[config.mk]
export PLATFORM = ihp-sg13g2
export DESIGN_NAME = mdu_flat
export DESIGN_NICKNAME = d
export VERILOG_FILES = /design/src/rtl/mdu_if.sv /design/src/rtl/mdu.sv /design/src/flat_wrapper.sv
export SDC_FILE = /design/constraint.sdc
export NUM_CORES = 1
export LEC_CHECK = 0
export BUFFER_PORTS_ARGS = -buffer_cell sg13g2_buf_2
export CORE_ASPECT_RATIO = 1.5
export CORE_MARGIN = 22
export CORE_UTILIZATION = 61
export DETAILED_ROUTE_END_ITERATION = 10
export PLACE_DENSITY = 0.86
export SYNTH_ARGS = -nofsm -noshare
export SYNTH_HDL_FRONTEND = slang
export SYNTH_SLANG_ARGS = --single-unit
export TNS_END_PERCENT = 10
[constraint.sdc]
create_clock -name clock -period 4.7 [get_ports clock]
set_input_delay 0.47 -clock clock [delete_from_list [all_inputs] [get_ports clock]]
set_output_delay 0.47 -clock clock [all_outputs]
set_load 0.005 [all_outputs]
[src/rtl/mdu_if.sv]
// Request/result bundle between the execute stage and the multiply/divide unit.
interface mdu_if #(parameter int XLEN = 32);
  logic            in_valid;
  logic            in_ready;
  logic [2:0]      op;
  logic [XLEN-1:0] operand_a;
  logic [XLEN-1:0] operand_b;
  logic            out_valid;
  logic            out_ready;
  logic [XLEN-1:0] result;

  modport master (
    output in_valid, op, operand_a, operand_b, out_ready,
    input  in_ready, out_valid, result
  );

  modport slave (
    input  in_valid, op, operand_a, operand_b, out_ready,
    output in_ready, out_valid, result
  );
endinterface

[src/rtl/mdu.sv]
// Iterative RV M-extension mul/div: one result bit per cycle, XLEN+2 latency, result held until taken.
// Optional macro MDU_EARLY_OUT_EN sends div-by-zero, signed overflow and zero multiplies straight to DONE.
module mdu #(
  parameter int XLEN = 32
) (
  input  logic clock,
  input  logic reset_n,
  input  logic flush,
  mdu_if.slave bus
);
  localparam int CW = $clog2(XLEN);
  localparam logic [XLEN-1:0] MIN_VAL = {1'b1, {(XLEN-1){1'b0}}};

  typedef enum logic [1:0] {IDLE, CALC, FIX, DONE} state_t;

  state_t              r_state, w_state_nxt;
  logic [2:0]          r_op;
  logic [XLEN-1:0]     r_opnd;
  logic [2*XLEN-1:0]   r_acc;
  logic                r_neg;
  logic                r_spec;
  logic [XLEN-1:0]     r_spec_res;
  logic [CW-1:0]       r_cnt;
  logic [XLEN-1:0]     r_result;

  logic                w_accept, w_is_div;
  logic                w_sgn_a, w_sgn_b, w_neg;
  logic [XLEN-1:0]     w_mag_a, w_mag_b;
  logic                w_div0, w_ovf, w_mul0, w_spec;
  logic [XLEN-1:0]     w_spec_res;
  logic [XLEN:0]       w_sum, w_rem_sh, w_diff;
  logic [2*XLEN-1:0]   w_mul_nxt, w_div_nxt, w_prod_fix;
  logic [XLEN-1:0]     w_qr, w_qr_fix, w_fix_res;

  assign bus.in_ready  = (r_state == IDLE);
  assign bus.out_valid = (r_state == DONE);
  assign bus.result    = r_result;

  assign w_accept = bus.in_valid & (r_state == IDLE) & ~flush;
  assign w_is_div = bus.op[2];

  // MULH, MULHSU, DIV and REM read rs1 as signed; only MULH, DIV and REM read rs2 as signed.
  assign w_sgn_a = bus.operand_a[XLEN-1] &
                   ((bus.op == 3'b001) | (bus.op == 3'b010) | (bus.op == 3'b100) | (bus.op == 3'b110));
  assign w_sgn_b = bus.operand_b[XLEN-1] &
                   ((bus.op == 3'b001) | (bus.op == 3'b100) | (bus.op == 3'b110));
  assign w_mag_a = w_sgn_a ? (~bus.operand_a + 1'b1) : bus.operand_a;
  assign w_mag_b = w_sgn_b ? (~bus.operand_b + 1'b1) : bus.operand_b;
  assign w_neg   = (w_is_div & bus.op[1]) ? w_sgn_a : (w_sgn_a ^ w_sgn_b);

  assign w_div0 = w_is_div & (bus.operand_b == '0);
  assign w_ovf  = w_is_div & ~bus.op[0] & (bus.operand_a == MIN_VAL) & (bus.operand_b == '1);
  assign w_mul0 = ~w_is_div & ((bus.operand_a == '0) | (bus.operand_b == '0));
  assign w_spec = w_div0 | w_ovf | w_mul0;

  always_comb begin
    w_spec_res = '0;
    if (w_div0)
      w_spec_res = bus.op[1] ? bus.operand_a : '1;
    else if (w_ovf)
      w_spec_res = bus.op[1] ? '0 : MIN_VAL;
  end

  // Multiply: multiplier sits in the low half and is shifted out while partial sums enter the top.
  assign w_sum     = {1'b0, r_acc[2*XLEN-1:XLEN]} + {1'b0, (r_acc[0] ? r_opnd : '0)};
  assign w_mul_nxt = {w_sum, r_acc[XLEN-1:1]};

  // Divide: remainder in the high half, dividend shifts up out of the low half as quotient bits enter.
  assign w_rem_sh  = r_acc[2*XLEN-1:XLEN-1];
  assign w_diff    = w_rem_sh - {1'b0, r_opnd};
  assign w_div_nxt = w_diff[XLEN] ? {w_rem_sh[XLEN-1:0], r_acc[XLEN-2:0], 1'b0}
                                  : {w_diff[XLEN-1:0],   r_acc[XLEN-2:0], 1'b1};

  assign w_prod_fix = r_neg ? (~r_acc + 1'b1) : r_acc;
  assign w_qr       = r_op[1] ? r_acc[2*XLEN-1:XLEN] : r_acc[XLEN-1:0];
  assign w_qr_fix   = r_neg ? (~w_qr + 1'b1) : w_qr;

  always_comb begin
    w_fix_res = w_qr_fix;
    if (r_spec)
      w_fix_res = r_spec_res;
    else if (!r_op[2])
      w_fix_res = (r_op == 3'b000) ? w_prod_fix[XLEN-1:0] : w_prod_fix[2*XLEN-1:XLEN];
  end

  always_comb begin
    w_state_nxt = r_state;
    case (r_state)
      IDLE: begin
        if (w_accept) begin
`ifdef MDU_EARLY_OUT_EN
          w_state_nxt = w_spec ? DONE : CALC;
`else
          w_state_nxt = CALC;
`endif
        end
      end
      CALC:    if (r_cnt == '0) w_state_nxt = FIX;
      FIX:     w_state_nxt = DONE;
      DONE:    if (bus.out_ready) w_state_nxt = IDLE;
      default: w_state_nxt = IDLE;
    endcase
    if (flush)
      w_state_nxt = IDLE;
  end

  always_ff @(posedge clock or negedge reset_n) begin
    if (!reset_n)
      r_state <= IDLE;
    else
      r_state <= w_state_nxt;
  end

  always_ff @(posedge clock or negedge reset_n) begin
    if (!reset_n) begin
      r_op       <= '0;
      r_opnd     <= '0;
      r_acc      <= '0;
      r_neg      <= 1'b0;
      r_spec     <= 1'b0;
      r_spec_res <= '0;
      r_cnt      <= '0;
      r_result   <= '0;
    end else begin
      case (r_state)
        IDLE: begin
          if (w_accept) begin
            r_op       <= bus.op;
            r_opnd     <= w_is_div ? w_mag_b : w_mag_a;
            r_acc      <= {{XLEN{1'b0}}, (w_is_div ? w_mag_a : w_mag_b)};
            r_neg      <= w_neg;
            r_spec     <= w_spec;
            r_spec_res <= w_spec_res;
            r_cnt      <= CW'(XLEN - 1);
`ifdef MDU_EARLY_OUT_EN
            if (w_spec)
              r_result <= w_spec_res;
`endif
          end
        end
        CALC: begin
          r_acc <= r_op[2] ? w_div_nxt : w_mul_nxt;
          if (r_cnt != '0)
            r_cnt <= r_cnt - 1'b1;
        end
        FIX:     r_result <= w_fix_res;
        default: ;
      endcase
    end
  end
endmodule
[src/flat_wrapper.sv]
// flat-port wrapper written by rule: the top's interface ports become plain ports
module mdu_flat 
#(
  parameter int XLEN = 32
)
  (clock, reset_n, flush, bus_in_valid, bus_op, bus_operand_a, bus_operand_b, bus_out_ready, bus_in_ready, bus_out_valid, bus_result);
  mdu_if #(.XLEN(XLEN)) bus_i ();
  input  logic clock;
  input  logic reset_n;
  input  logic flush;
  input wire logic [$bits(bus_i.in_valid)-1:0] bus_in_valid;
  input wire logic [$bits(bus_i.op)-1:0] bus_op;
  input wire logic [$bits(bus_i.operand_a)-1:0] bus_operand_a;
  input wire logic [$bits(bus_i.operand_b)-1:0] bus_operand_b;
  input wire logic [$bits(bus_i.out_ready)-1:0] bus_out_ready;
  output wire logic [$bits(bus_i.in_ready)-1:0] bus_in_ready;
  output wire logic [$bits(bus_i.out_valid)-1:0] bus_out_valid;
  output wire logic [$bits(bus_i.result)-1:0] bus_result;
  assign bus_i.in_valid = bus_in_valid;
  assign bus_i.op = bus_op;
  assign bus_i.operand_a = bus_operand_a;
  assign bus_i.operand_b = bus_operand_b;
  assign bus_i.out_ready = bus_out_ready;
  assign bus_in_ready = bus_i.in_ready;
  assign bus_out_valid = bus_i.out_valid;
  assign bus_result = bus_i.result;
  mdu #(.XLEN(XLEN)) u_core (.clock(clock), .reset_n(reset_n), .flush(flush), .bus(bus_i));
endmodule
# [Yosys cells after proc, flatten, opt, wreduce, memory -nomap -nowiden]
# Cells that the tools add are included.
[word_totals] ff_bits=172 input_bits=72 out_inout_bits=34 elab_cells=95
[op_classes] add_sub_neg=7 eq_ne=14 mux=28 bitwise_logic=26 n_reduce_logical=11
[op_table] operator="$mux 32" count=14
[op_table] operator="$mux 64" count=4
[op_table] operator="$pmux 64 s2" count=1
[op_table] operator="$add 32x1->32 const B" count=3
[op_table] operator="$not 32->32" count=3
[op_table] operator="$add 64x1->64 const B" count=1
[op_table] operator="$eq 32x32->1 const B" count=2
[op_table] operator="$logic_not 32->1" count=2
[op_table] operator="$not 64->64" count=1
[op_table] operator="$add 32x32->33" count=1
[op_table] operator="$sub 33x32->33" count=1
[op_table] operator="$and 1x1->1" count=10
[op_table] operator="$mux 5" count=2
[op_table] operator="$pmux 5 s2" count=1
[op_table] operator="$mux 2" count=4
[op_table] operator="$or 1x1->1" count=8
[op_table] operator="$pmux 2 s4" count=1
[op_table] operator="$eq 3x3->1 const B" count=2
[op_table] operator="$ne 3x2->1 const B" count=2
[op_table] operator="$reduce_and 3->1" count=2
[op_table] operator="$logic_not 5->1" count=1
[op_table] operator="$reduce_bool 5->1" count=1
[op_table] operator="$sub 5x1->5 const B" count=1
[op_table] operator="$eq 2x2->1 const B" count=2
[op_table] operator="12 further kinds" count=16

# [Depth between registers and ports, before layout]
# Gate-level depths: netlist (run 1).
[logic_depth] depth_word=9 depth_mapped=18 depth_no_buf=13

# [Least setup slack after synthesis (run 1)]
# Ideal clock, no wire load.
[synth_path] kind="in2reg" startpoint="in bus_operand_b[1]" endpoint="reg u_core.r_spec_res[24]" setup_time_ns=0.117 t_arrival_ns=2.288 required_ns=4.583 setup_slack_ns=2.295 path_stages=18 path_buffers=6 path_cell_list="buf_4 > nor4_2 > and4_1 > buf_2 > nand4_1 > buf_2 > nand3b_1 > buf_2 > nor4_2 > nand3_1 > nor3_2 > nand2b_1 > nor2_2 > nand3_1 > buf_4 > buf_4 > a21oi_1 > a21o_1"
[synth_via] elab_chain_len=4 elab_cells_between_ends=6 cone_classes="1 x eq/ne; 2 x mux; 2 x bitwise; 1 x reduce/logical"
[synth_rtl] item="start, declared" line_no="flat_wrapper.sv:14" text="input wire logic [$bits(bus_i.operand_b)-1:0] bus_operand_b;"
[synth_rtl] item="$eq 32x32->1" line_no="mdu.sv:52" text="assign w_ovf = w_is_div & ~bus.op[0] & (bus.operand_a == MIN_VAL) & (bus.operand_b == '1);"
[synth_rtl] item="$and 1x1->1" line_no="mdu.sv:52"
[synth_rtl] item="$mux 32" line_no="mdu.sv:60" text="else if (w_ovf)"
[synth_rtl] item="$mux 32 *" line_no="mdu.sv:58" text="if (w_div0)"
[synth_rtl] item="end signal, assigned" line_no="mdu.sv:133" text="r_spec_res <= w_spec_res;"
[synth_rtl] item="end, declared" line_no="mdu.sv:22" text="logic [XLEN-1:0] r_spec_res;"
# Every way passes the cells marked *; elsewhere a longest branch is shown, timed or not.
# A chain may end at the register's enable or synchronous reset.

# [Final worst setup path (run 1)]
[layout_path] startpoint="reg u_core.r_acc[33]" endpoint="reg u_core.r_acc[34]"
[layout_via] elab_chain_len=4 elab_cells_between_ends=5 cone_classes="2 x add/sub; 3 x mux"
[layout_rtl] item="start, declared" line_no="mdu.sv:19" text="logic [2*XLEN-1:0] r_acc;"
[layout_rtl] item="start signal, assigned" line_no="mdu.sv:130" text="r_acc <= {{XLEN{1'b0}}, (w_is_div ? w_mag_a : w_mag_b)};"
[layout_rtl] item="start signal, assigned" line_no="mdu.sv:142" text="r_acc <= r_op[2] ? w_div_nxt : w_mul_nxt;"
[layout_rtl] item="$sub 33x32->33" line_no="mdu.sv:70" text="assign w_diff = w_rem_sh - {1'b0, r_opnd};"
[layout_rtl] item="$mux 64" line_no="mdu.sv:71" text="assign w_div_nxt = w_diff[XLEN] ? {w_rem_sh[XLEN-1:0], r_acc[XLEN-2:0], 1'b0}"
[layout_rtl] item="$mux 64 *" line_no="mdu.sv:142"
[layout_rtl] item="$pmux 64 s2 *" line_no="mdu.sv:125" text="case (r_state)"
# Marked as above.

==> impl_table.tex, run 1 <==
\begin{tabular}{lr}
\hline
Metric & Value \\
\hline
\multicolumn{2}{l}{\textbf{Synthesis}} \\
Fraction of the mapped netlist area in simple logic gates & 27.2\% \\
Mapped Cells & between 2000 and 3000 \\
Synthesized area per cell & 12.1 µm² \\
Sequential fraction of the synthesis area & a little over a quarter \\
Number of library cell types mapped by synthesis & 36 \\
XOR/XNOR share of the synthesized area & 11.7\% \\
Complex-gate fraction of the synthesized area & $\sim$22\% \\
Synth warnings & 1 \\
Dominant combinational cell family by area after synthesis & simple AND/OR/NAND/NOR gates \\
Number of synthesized register bits & between 150 and 200 \\
Syn Nets & approximately 2700 \\
Fraction of synthesized area in multiplexers & 2.37\% \\
Syn Std Cell Area & 0.0321 mm² \\
\multicolumn{2}{l}{\textbf{Floorplan}} \\
Top Ports & approximately 110 \\
Number of placement rows & between 70 and 80 \\
Full die area & around 0.075 mm² \\
Tap cell count & 0 \\
Die outline width & around 230 µm \\
Initial standard-cell utilization of the core & 61.3\% \\
Chip Height & approximately 330 µm \\
Placeable core region & 0.0524 mm² \\
\multicolumn{2}{l}{\textbf{Timing}} \\
RSZ-0062 raised after global routing & false \\
Tmin final & between 3 and 4 ns \\
Pins over their fanout limit & 1 \\
Smallest hold slack & roughly 0.29 ns \\
Slew margin rel. & between 70 and 80\% \\
Post-route clock period utilization & between 60 and 70\% \\
Maximum clock rate & 307 MHz \\
Total Negative Setup Slacks & 0 ns \\
Final number of max-transition violations & 0 \\
Worst slew pin tran & 0.735 ns \\
Hold Vio Cnt, Final & 0 \\
Final-report setup violation count & 0 \\
Largest clock skew in the final design & approximately 0.0087 ns \\
\multicolumn{2}{l}{\textbf{Critical path}} \\
Crit-path max FO & 8 \\
Type of the setup path with the least slack & register to register \\
Number of cells traversed by the worst register-to-register path & 16 \\
Category of the worst setup path launch point & register \\
End of the worst register-to-register path & u\_core.r\_acc[34]\$\_DFFE\_PN0P\_ \\
Crit path arrival time & approximately 3.4 ns \\
R2R Path Start & u\_core.r\_acc[33]\$\_DFFE\_PN0P\_ \\
Worst R2R Setup Slack & about 1.4 ns \\
Required arrival time at the worst endpoint & slightly below 5 ns \\
Capturing element type of the critical path & register \\
\multicolumn{2}{l}{\textbf{Status}} \\
Status & finished with violations \\
Violated checks & max-fanout violations \\
\multicolumn{2}{l}{\textbf{Finish}} \\
Area occupied by registers & between 0.008 and 0.009 mm² \\
Share of post-route cells with drive strength above 1 & under 10\% \\
Final \#Nets & around 2800 \\
Number of fill cells & approximately 2600 \\
Number of antenna cells inserted & 0 \\
Area of the multi-input gates & 0.0203 mm² \\
Area delta synth->final & 7.04\% \\
Finished Core Util & between 60\% and 70\% \\
\multicolumn{2}{l}{\textbf{CTS}} \\
Max Root-Sink Buffers & 3 \\
TritonCTS clock tree & built \\
CTS Root Cell & buf\_16 \\
CTS hold repair buffers & 0 \\
Clock Sink Count & roughly 170 \\
Clk slew on worst S/H paths & $\sim$0.020 ns \\
CTS Buf Count & between 40 and 50 \\
Clock latency on the worst-skew pair & $\sim$0.29 ns \\
Count of instances resized after the clock tree is built & 0 \\
Post-CTS Setup Bufs & 0 \\
Number of levels the H-tree was split into & 5 \\
\multicolumn{2}{l}{\textbf{Detailed routing}} \\
Remaining number of nets flagged by the antenna check after routing & 0 \\
Detailed Route Iter0 Violations & slightly above 2000 \\
Total wire length & around 80000 µm \\
First-pass iteration count of the detailed router & 5 \\
Average wire per standard cell & roughly 29 µm \\
Average vias per placed instance & around 7.2 \\
Drc violations & 0 \\
Total via count in the routed design & roughly 20000 \\
\multicolumn{2}{l}{\textbf{Power and ir drop}} \\
Part of the total power dissipated in sequential elements & between 30\% and 40\% \\
Leakage component of the power & between 1000 and 1500 nW \\
Peak VDD IR & approximately 4.6 mV \\
Net switching fraction of the power & 36.1\% \\
Cell internal pwr & 5.10 mW \\
Comb pwr share & 41.3\% \\
Net switching power & approximately 2.9 mW \\
Pwr Density & 232 mW/mm² \\
Fraction of power consumed by the clock network & 26.3\% \\
\multicolumn{2}{l}{\textbf{Placement}} \\
\# port buffers & 105 \\
Final weighted congestion of routability-driven global placement & 0.535 \\
Half-perimeter wire length after detailed placement & 63900 µm \\
\multicolumn{2}{l}{\textbf{GRT}} \\
Gr ovfl total & 0 \\
Antenna violations before repair & 0 \\
Total global routing track utilization & 13.8\% \\
Pin count of the biggest net entering global routing & 17 \\
Number of global-route vias before repair & between 15000 and 20000 \\
Global-route wire length before repair & around 120000 µm \\
\multicolumn{2}{l}{\textbf{Hold path}} \\
Worst Min Path Start & u\_core.r\_spec\_res[20]\$\_DFFE\_PN0P\_ \\
Hold/Removal Path Class & register to register \\
Cells on Worst Hold Path & 2 \\
Endpoint of the worst hold path & u\_core.r\_spec\_res[20]\$\_DFFE\_PN0P\_ \\
\multicolumn{2}{l}{\textbf{Flow run}} \\
Count of maximum capacitance violations & 0 \\
\hline
\end{tabular}
==> power by group through the flow <==
stage / Clock, mW / Sequential [mW] / Combinational, mW
after floorplan: 0 / 2.36 / 2.75
after global placement: 0 / 2.56 / 3.07
after detailed placement: 0 / 2.58 / 3.18
after CTS: 2.10 / 2.57 / 3.22
after global routing: 2.16 / 2.61 / 3.59
final: 2.10 / 2.58 / 3.30
==> logic make-up (layout without fill, tap and decap cells) <==
| kind of cell | count (synthesis) | after routing |
|---|---|---|
| AND/OR/NAND/NOR | 1017 | 1017 |
| buffers and inverters | 436 | 514 |
| multiplexers | 42 | 42 |
| XOR/XNOR | 259 | 259 |
| flip-flops | 172 | 172 |
| AO/OA/AOI/OAI | 729 | 729 |
==> cells in the mapped netlist <==
cell type,instances,area [µm²]
o21ai_1,385,3490
nand2_1,331,2400
buf_1,266,1930
nor2_1,208,1510
a21oi_1,199,1810
xnor2_1,190,2760
dfrbpq_1,172,8430
inv_1,82,446
a22oi_1,75,814
nor2b_1,75,680
nand3_1,73,662
xor2_1,69,1000
nand2b_1,65,590
buf_2,59,535
nor3_1,55,499
a221oi_1,45,653
and2_1,45,408
mux2_1,42,762
or2_1,39,354
nor4_1,26,283
buf_4,25,363
nand4_1,25,272
a21o_1,23,292
or3_1,19,241
and3_1,16,203
nand3b_1,11,140
or4_1,10,145
nor4_2,8,174
nor3_2,6,98.0
a21oi_2,2,29.0
and4_1,2,29.0
inv_2,2,14.5
nor2_2,2,21.8
buf_16,1,45.4
buf_8,1,23.6
nand2b_2,1,14.5
==> final cells by class <==
class	instances	share of cell area, %
clock buffers	49	6.46
repair buffers	369	8.35
flip-flops and latches	172	24.5
multi-input cells	2047	59.1
clock inverters	12	0.190
inverters	84	1.34
==> worst max path at each step <==
| stage | from | end | slack (ns) | cells after the start |
|---|---|---|---|---|
| after floorplan | bus_operand_b[1] | u_core.r_spec_res[24]$_DFFE_PN0P_ | 2.30 | 18 |
| after global placement | bus_operand_b[0] | u_core.r_spec_res[4]$_DFFE_PN0P_ | 1.46 | 16 |
| after detailed placement | bus_operand_b[0] | u_core.r_spec_res[4]$_DFFE_PN0P_ | 1.34 | 16 |
| after CTS | u_core.r_acc[42]$_DFFE_PN0P_ | u_core.r_acc[41]$_DFFE_PN0P_ | 1.52 | 16 |
| after global routing | u_core.r_acc[50]$_DFFE_PN0P_ | u_core.r_acc[43]$_DFFE_PN0P_ | 1.25 | 16 |
| final | u_core.r_acc[33]$_DFFE_PN0P_ | u_core.r_acc[34]$_DFFE_PN0P_ | 1.44 | 16 |
==> layer usage <==
metal   track usage [%]  wire length (µm)
Metal5                0               188
Metal3             17.9             30500
Metal2             36.9             37600
Metal4             2.87             12000
==> cell usage in the layout, fill, tap and decap left out, types with 16 or more instances in the layout <==
cell	n
nor4_1	26
buf_2	107
xor2_1	69
a21oi_1	199
nor2b_1	75
dfrbpq_1	172
inv_1	94
nor2_1	208
and2_1	45
o21ai_1	385
a221oi_1	45
mux2_1	42
xnor2_1	190
nor3_1	55
or2_1	39
a21o_1	23
nand3_1	73
and3_1	16
or3_1	19
nand2b_1	65
buf_1	262
a22oi_1	75
nand4_1	25
buf_16	49
nand2_1	331
==> state kept, by name, summed over array words and instances (netlist names) <==
signal             cells
u_core.r_acc          64
u_core.bus.result     32
u_core.r_opnd         32
u_core.r_spec_res     32
u_core.r_cnt           5
u_core.r_op            3
u_core.r_state         2
u_core.r_neg           1
u_core.r_spec          1
==> critical path, cell delays in order, from the launching register on <==
cell	delay [ns]
dfrbpq_1	0.29
buf_1	0.21
inv_1	0.06
a221oi_1	0.25
nand4_1	0.29
a21oi_1	0.15
nor4_2	0.09
a21o_1	0.17
nand3_1	0.07
nand4_1	0.14
and2_1	0.11
a221oi_1	0.55
buf_1	0.27
buf_1	0.18
or3_1	0.12
and3_1	0.12
o21ai_1	0.06
==> through the flow <==
stage	setup WS, ns	instance area [µm²]	instances	power [mW]
after floorplan	2.30	32100	2655	5.10
after global placement	1.46	32100	2672	5.63
after detailed placement	1.34	32100	2672	5.76
after CTS	1.52	34400	2733	7.89
after global routing	1.25	34400	2733	8.36
final	1.44	34400	2733	7.99
Power figures use the tool's default switching activity.
==> inputs of run 2 (changes only) <==
- clock period: 4.7 -> 3.1 ns (I/O delays scaled with it)
==> impl_table.tex, run 2 (synthesis gave the netlist of run 1 again) <==
\begin{tabular}{lr}
\hline
Metric & Value \\
\hline
\multicolumn{2}{l}{\textbf{Status}} \\
Status & finished with violations \\
Violated checks & max-fanout violations \\
\multicolumn{2}{l}{\textbf{Timing}} \\
Smallest setup slack after layout & 0.254 ns (-1.19 ns) \\
Final-report setup violation count & 0 (unchanged) \\
Post-route clock period utilization & 91.8\% (+22 points) \\
RSZ-0062 raised after global routing & false \\
Maximum clock rate & 351 MHz (+15\%) \\
Largest clock skew in the final design & 0.0114 ns (+0.00275 ns) \\
Final number of max-transition violations & 0 (unchanged) \\
Slew margin rel. & 77.0\% (+6.3 points) \\
Worst slew pin tran & 0.576 ns (-0.159 ns) \\
Pins over their fanout limit & 1 (unchanged) \\
Tmin final & 2.85 ns (-0.413 ns) \\
Hold Vio Cnt, Final & 0 (unchanged) \\
Total Negative Setup Slacks & 0 ns (unchanged) \\
\multicolumn{2}{l}{\textbf{CTS}} \\
Post-CTS Setup Bufs & 0 (unchanged) \\
Clock Sink Count & 172 (unchanged) \\
TritonCTS clock tree & built \\
CTS Root Cell & buf\_16 \\
Max Root-Sink Buffers & 3 (unchanged) \\
Clk slew on worst S/H paths & 0.02 ns (about the same) \\
Clock latency on the worst-skew pair & 0.30 ns (about the same) \\
CTS hold repair buffers & 0 (unchanged) \\
CTS Buf Count & 49 (unchanged) \\
Number of levels the H-tree was split into & 5 (unchanged) \\
Count of instances resized after the clock tree is built & 0 (unchanged) \\
\multicolumn{2}{l}{\textbf{GRT}} \\
Global-route wire length before repair & 125000 µm (+2.0\%) \\
Pin count of the biggest net entering global routing & 17 (unchanged) \\
Gr ovfl total & 0 (unchanged) \\
Number of global-route vias before repair & 17800 (+0.18\%) \\
Antenna violations before repair & 0 (unchanged) \\
Total global routing track utilization & 14.2\% (+0.40 points) \\
\multicolumn{2}{l}{\textbf{Critical path}} \\
Capturing element type of the critical path & register \\
R2R Path Start & u\_core.r\_op[1]\$\_DFFE\_PN0P\_ \\
Required arrival time at the worst endpoint & 3.25 ns (-1.62 ns) \\
Startpoint of the most critical setup path & u\_core.r\_op[1]\$\_DFFE\_PN0P\_ \\
Category of the worst setup path launch point & register \\
Crit-path max FO & 8 (unchanged) \\
Crit path arrival time & 2.99 ns (-0.44 ns) \\
Type of the setup path with the least slack & register to register \\
Worst R2R Setup Slack & 0.25 ns (-1.19 ns) \\
Number of cells traversed by the worst register-to-register path & 14 (-2) \\
\multicolumn{2}{l}{\textbf{Floorplan}} \\
Initial standard-cell utilization of the core & 61.3\% (unchanged) \\
Placeable core region & 0.0524 mm² (unchanged) \\
Tap cell count & 0 (unchanged) \\
Full die area & 0.0752 mm² (unchanged) \\
Die outline width & 231 µm (unchanged) \\
Number of placement rows & 74 (unchanged) \\
Top Ports & 106 (unchanged) \\
Chip Height & 325 µm (unchanged) \\
\multicolumn{2}{l}{\textbf{Finish}} \\
Area delta synth->final & 7.65\% \\
Number of flip-flops in the largest register & 64 (unchanged) \\
Number of fill cells & 2597 (+0.23\%) \\
Finished Core Util & 66.0\% (+0.37 points) \\
Most common cell after layout, fill and taps aside & o21ai\_1 \\
Final \#Nets & 2817 (+0.79\%) \\
Register bank with the most flops & u\_core.r\_acc \\
Number of antenna cells inserted & 0 (unchanged) \\
Highest-count cells in the layout ignoring fill and taps & o21ai\_1, nand2\_1, buf\_1 \\
Share of post-route cells with drive strength above 1 & 6.86\% (+0.38 points) \\
\multicolumn{2}{l}{\textbf{Detailed routing}} \\
Total wire length & 83100 µm (+3.6\%) \\
Remaining number of nets flagged by the antenna check after routing & 0 (unchanged) \\
Detailed Route Iter0 Violations & 2300 (+11\%) \\
Total via count in the routed design & 20300 (+2.6\%) \\
Average vias per placed instance & 7.36 (+1.8\%) \\
First-pass iteration count of the detailed router & 7 (+2) \\
Drc violations & 0 (unchanged) \\
Average wire per standard cell & 30.2 µm (+2.7\%) \\
\multicolumn{2}{l}{\textbf{Flow run}} \\
Count of maximum capacitance violations & 0 (unchanged) \\
\multicolumn{2}{l}{\textbf{Power and ir drop}} \\
Pwr Density & 355 mW/mm² (+53\%) \\
Peak VDD IR & 9.81 mV (+110\%) \\
Leakage component of the power & 1340 nW (-1.2\%) \\
\multicolumn{2}{l}{\textbf{Placement}} \\
Final weighted congestion of routability-driven global placement & 0.542 (+1.3\%) \\
Minimum setup slack after placement & 0.294 ns (-1.05 ns) \\
\# port buffers & 105 (unchanged) \\
Half-perimeter wire length after detailed placement & 65000 µm (+1.8\%) \\
\multicolumn{2}{l}{\textbf{Hold path}} \\
Worst Min Path Start & flush \\
Cells on Worst Hold Path & 2 (unchanged) \\
Hold/Removal Path Class & input pin to register \\
\hline
\end{tabular}
run 2: through the flow:
step                total power, mW  std cells  hold WS (ns)  instance area [µm²]
finish                         12.3       2755         0.156                34600
global placement               8.64       2694         0.275                32300
floorplan                      7.74       2655         0.260                32100
global route                   12.8       2755         0.125                34600
detailed placement             8.82       2694         0.277                32300
CTS                            12.1       2755         0.110                34600
run 2: final cells by class:
cell class	instances	area, µm²	area share, %
multi-input combinational	2047	20300	58.8
inverter	84	461	1.33
timing repair buffer	391	3070	8.87
clock inverter	12	65.3	0.189
clock buffer	49	2220	6.43
sequential	172	8430	24.4
run 2: metal layers:
layer   track usage (%)  part of all wire (%)  routed length, µm
Metal2             37.2                    44              36900
Metal3             18.3                    38              31400
Metal4             3.93                    18              14700
Metal5                0                  0.10                 84
run 2: path summary, 6_finish.rpt:
| check | endpoint |
|---|---|
| worst min-delay path | u_core.r_state[1]$_DFFE_PN0P_ |
| max in group asynchronous | u_core.r_cnt[2]$_DFFE_PN0P_ |
| worst max-delay path | u_core.bus.result[29]$_DFFE_PN0P_ |
| worst max register to register | u_core.bus.result[29]$_DFFE_PN0P_ |
| min in group asynchronous | u_core.r_acc[2]$_DFFE_PN0P_ |
| worst min register to register | u_core.r_spec_res[22]$_DFFE_PN0P_ |
run 2: power by group:
part           switching, mW  internal [mW]
Combinational           3.14           1.97
Sequential             0.435           3.51
Clock                  0.918           2.30
run 2: worst max-delay path, cell delays in order, from the launching register on:
cell and delay [ns]:
dfrbpq_1 0.28, buf_2 0.20, mux2_1 0.23, or3_1 0.17, nor4_2 0.21, nand4_1 0.27
nor3_2 0.19, nand4_1 0.23, or2_1 0.22, or4_1 0.26, nand2_1 0.07, xor2_1 0.12
a21oi_1 0.08, a21oi_1 0.09, a221oi_1 0.09
==> inputs of run 3 (changes only) <==
--- a/config.mk
+++ b/config.mk
@@ -12,4 +12,5 @@
 export DETAILED_ROUTE_END_ITERATION = 10
 export PLACE_DENSITY = 0.86
+export RECOVER_POWER = 100
 export SYNTH_ARGS = -nofsm -noshare
 export SYNTH_HDL_FRONTEND = slang
==> constraint.sdc (replaced) <==
create_clock -name clock -period 3.1 [get_ports clock]
set_input_delay 0.31 -clock clock [delete_from_list [all_inputs] [get_ports clock]]
set_output_delay 0.31 -clock clock [all_outputs]
set_load 0.01 [all_outputs]
==> impl_table.tex, run 3 (synthesis gave the netlist of run 1 again) <==
\begin{tabular}{lr}
\hline
Metric & Value \\
\hline
\multicolumn{2}{l}{\textbf{Finish}} \\
Final \#Nets & 2817 (unchanged) \\
Number of flip-flops in the largest register & 64 (unchanged) \\
Most common cell after layout, fill and taps aside & o21ai\_1 \\
Highest-count cells in the layout ignoring fill and taps & o21ai\_1, nand2\_1, buf\_1 \\
Share of post-route cells with drive strength above 1 & 5.12\% (-1.7 points) \\
Number of fill cells & 2629 (+1.2\%) \\
Register bank with the most flops & u\_core.r\_acc \\
Number of antenna cells inserted & 0 (unchanged) \\
Area delta synth->final & 7.20\% \\
Finished Core Util & 65.8\% (-0.28 points) \\
Summed area of non-filler cells in the final layout & 0.0344 mm² (-0.42\%) \\
\multicolumn{2}{l}{\textbf{Power and ir drop}} \\
Net switching power & 4.48 mW (-0.35\%) \\
Leakage component of the power & 1340 nW (about the same) \\
Pwr Density & 356 mW/mm² (+0.27\%) \\
Net switching fraction of the power & 36.5\% (-0.069 points) \\
Cell internal pwr & 7.78 mW (about the same) \\
Fraction of power consumed by the clock network & 26.2\% (about the same) \\
Comb pwr share & 41.6\% (about the same) \\
Peak VDD IR & 11.1 mV (+13\%) \\
Part of the total power dissipated in sequential elements & 32.2\% (about the same) \\
\multicolumn{2}{l}{\textbf{CTS}} \\
CTS Root Cell & buf\_16 \\
Clock Sink Count & 172 (unchanged) \\
CTS hold repair buffers & 0 (unchanged) \\
Count of instances resized after the clock tree is built & 0 (unchanged) \\
Post-CTS Setup Bufs & 0 (unchanged) \\
TritonCTS clock tree & built \\
CTS Buf Count & 49 (unchanged) \\
Number of levels the H-tree was split into & 5 (unchanged) \\
Clock latency on the worst-skew pair & 0.30 ns (about the same) \\
Max Root-Sink Buffers & 3 (unchanged) \\
Clk slew on worst S/H paths & 0.02 ns (about the same) \\
\multicolumn{2}{l}{\textbf{Detailed routing}} \\
First-pass iteration count of the detailed router & 7 (unchanged) \\
Average vias per placed instance & 7.33 (-0.33\%) \\
Drc violations & 0 (unchanged) \\
Remaining number of nets flagged by the antenna check after routing & 0 (unchanged) \\
Detailed Route Iter0 Violations & 2175 (-5.4\%) \\
Total via count in the routed design & 20200 (-0.33\%) \\
DRT Metal2 WL & 36600 µm (-0.75\%) \\
Average wire per standard cell & 30.1 µm (-0.18\%) \\
Routed length on Metal3 & 31200 µm (-0.74\%) \\
Total wire length & 83000 µm (-0.18\%) \\
Metal4 routed wirelength & 14900 µm (+1.2\%) \\
\multicolumn{2}{l}{\textbf{Critical path}} \\
Bufs and invs on worst path & 1 (unchanged) \\
Crit path capture & u\_core.bus.result[29]\$\_DFFE\_PN0P\_ \\
Crit path arrival time & 3.07 ns (+0.08 ns) \\
Crit-path max FO & 8 (unchanged) \\
Startpoint of the most critical setup path & u\_core.r\_op[1]\$\_DFFE\_PN0P\_ \\
Required arrival time at the worst endpoint & 3.24 ns (about the same) \\
Category of the worst setup path launch point & register \\
Worst R2R Setup Slack & 0.18 ns (-0.08 ns) \\
R2R Path Start & u\_core.r\_op[1]\$\_DFFE\_PN0P\_ \\
End of the worst register-to-register path & u\_core.bus.result[29]\$\_DFFE\_PN0P\_ \\
Sequence of cells on the critical path & buf\_2 > mux2\_1 > or3\_1 > nor4\_2 > nand4\_1 > nor3\_2 > nand4\_1 > or2\_1 > or4\_1 > nand2\_1 > xor2\_1 > a21oi\_1 > a21oi\_1 > a221oi\_1 \\
Number of cells traversed by the worst register-to-register path & 14 (unchanged) \\
Biggest cell delay along the critical path & 0.30 ns (+0.02 ns) \\
Capturing element type of the critical path & register \\
Critical path's slowest cell & nand4\_1 \\
Crit-path leading delay family & simple AND/OR/NAND/NOR gates \\
WP depth & 14 (unchanged) \\
Type of the setup path with the least slack & register to register \\
\multicolumn{2}{l}{\textbf{Status}} \\
Status & finished with violations \\
Violated checks & max-fanout violations \\
\multicolumn{2}{l}{\textbf{Floorplan}} \\
Die outline width & 231 µm (unchanged) \\
Chip Height & 325 µm (unchanged) \\
Initial standard-cell utilization of the core & 61.3\% (unchanged) \\
Tap cell count & 0 (unchanged) \\
Top Ports & 106 (unchanged) \\
Number of placement rows & 74 (unchanged) \\
Placeable core region & 0.0524 mm² (unchanged) \\
Full die area & 0.0752 mm² (unchanged) \\
\multicolumn{2}{l}{\textbf{GRT}} \\
Total global routing track utilization & 14.2\% (unchanged) \\
Gr ovfl total & 0 (unchanged) \\
Number of global-route vias before repair & 17800 (unchanged) \\
Antenna violations before repair & 0 (unchanged) \\
Pin count of the biggest net entering global routing & 17 (unchanged) \\
Global-route wire length before repair & 125000 µm (unchanged) \\
\multicolumn{2}{l}{\textbf{Timing}} \\
Final-report setup violation count & 0 (unchanged) \\
Tmin final & 2.92 ns (+0.0756 ns) \\
Slew margin rel. & 76.6\% (-0.40 points) \\
Smallest hold slack & 0.158 ns (+0.00193 ns) \\
RSZ-0062 raised after global routing & false \\
Worst slew pin tran & 0.586 ns (+0.0101 ns) \\
Post-route clock period utilization & 94.2\% (+2.4 points) \\
Smallest setup slack after layout & 0.179 ns (-0.0756 ns) \\
Maximum clock rate & 342 MHz (-2.6\%) \\
Final number of max-transition violations & 0 (unchanged) \\
Pins over their fanout limit & 1 (unchanged) \\
Hold Vio Cnt, Final & 0 (unchanged) \\
Largest clock skew in the final design & 0.0122 ns (+0.000755 ns) \\
Total Negative Setup Slacks & 0 ns (unchanged) \\
\multicolumn{2}{l}{\textbf{Placement}} \\
Cell area reported after detailed placement & 0.0323 mm² (unchanged) \\
\# port buffers & 105 (unchanged) \\
Minimum setup slack after placement & 0.294 ns (unchanged) \\
Final weighted congestion of routability-driven global placement & 0.542 (unchanged) \\
Half-perimeter wire length after detailed placement & 65000 µm (unchanged) \\
\multicolumn{2}{l}{\textbf{Hold path}} \\
Cells on Worst Hold Path & 2 (unchanged) \\
Hold/Removal Path Class & input pin to register \\
\multicolumn{2}{l}{\textbf{Flow run}} \\
Count of maximum capacitance violations & 0 (unchanged) \\
\hline
\end{tabular}
==> run 3: cell types whose count changed in the layout (fill, tap and decap cells not counted) <==
cell	previous run	this run
buf_1	272	312
a21oi_1	199	200
nor4_2	8	3
a21oi_2	2	1
nor4_1	26	31
nor3_2	6	4
nor3_1	55	57
buf_2	118	78
==> run 3: cell type report <==
type | instances | area (µm²) | share of cell area, %
clock buffers | 49 | 2220 | 6.45
clock inverters | 12 | 65.3 | 0.190
inverters | 84 | 461 | 1.34
multi-input cells | 2047 | 20300 | 58.8
flip-flops and latches | 172 | 8430 | 24.5
repair buffers | 391 | 3000 | 8.70
==> run 3: per-layer routing <==
layer	GRT usage, %	share of wire [%]	up-vias
Metal5	0	0.32	-
Metal3	18.3	38	1777
Metal1	-	-	9228
Metal4	3.93	18	53
Metal2	37.2	44	9146
==> run 3: worst register-to-register path, delay by kind of cell (launching register included) <==
kind	cells	stage delay, ns
flip-flops	1	0.28
AND/OR/NAND/NOR	8	1.67
AO/OA/AOI/OAI	3	0.26
XOR/XNOR	1	0.12
multiplexers	1	0.24
buffers and inverters	1	0.20
==> run 3: worst min path at each step <==
stage | start | to | slack [ns]
after global routing | flush | u_core.r_state[1]$_DFFE_PN0P_ | 0.13
after detailed placement | u_core.r_spec_res[22]$_DFFE_PN0P_ | u_core.r_spec_res[22]$_DFFE_PN0P_ | 0.28
final | flush | u_core.r_state[1]$_DFFE_PN0P_ | 0.16
after global placement | u_core.r_spec_res[19]$_DFFE_PN0P_ | u_core.r_spec_res[19]$_DFFE_PN0P_ | 0.27
after floorplan | u_core.r_spec_res[15]$_DFFE_PN0P_ | u_core.r_spec_res[15]$_DFFE_PN0P_ | 0.26
after CTS | flush | u_core.r_state[1]$_DFFE_PN0P_ | 0.11
==> run 3: through the flow <==
stage          power (mW)  cells
2_1_floorplan        7.74   2655
3_3_place_gp         8.64   2694
3_5_place_dp         8.82   2694
4_1_cts              12.1   2755
5_1_grt              12.8   2755
6_report             12.3   2755
==> run 3: power by group through the flow <==
stage | clock network (mW) | logic [mW] | registers [mW]
after global placement | 0 | 4.72 | 3.92
final | 3.22 | 5.10 | 3.94
after detailed placement | 0 | 4.88 | 3.94
after CTS | 3.21 | 4.97 | 3.93
after floorplan | 0 | 4.16 | 3.57
after global routing | 3.31 | 5.50 | 3.99
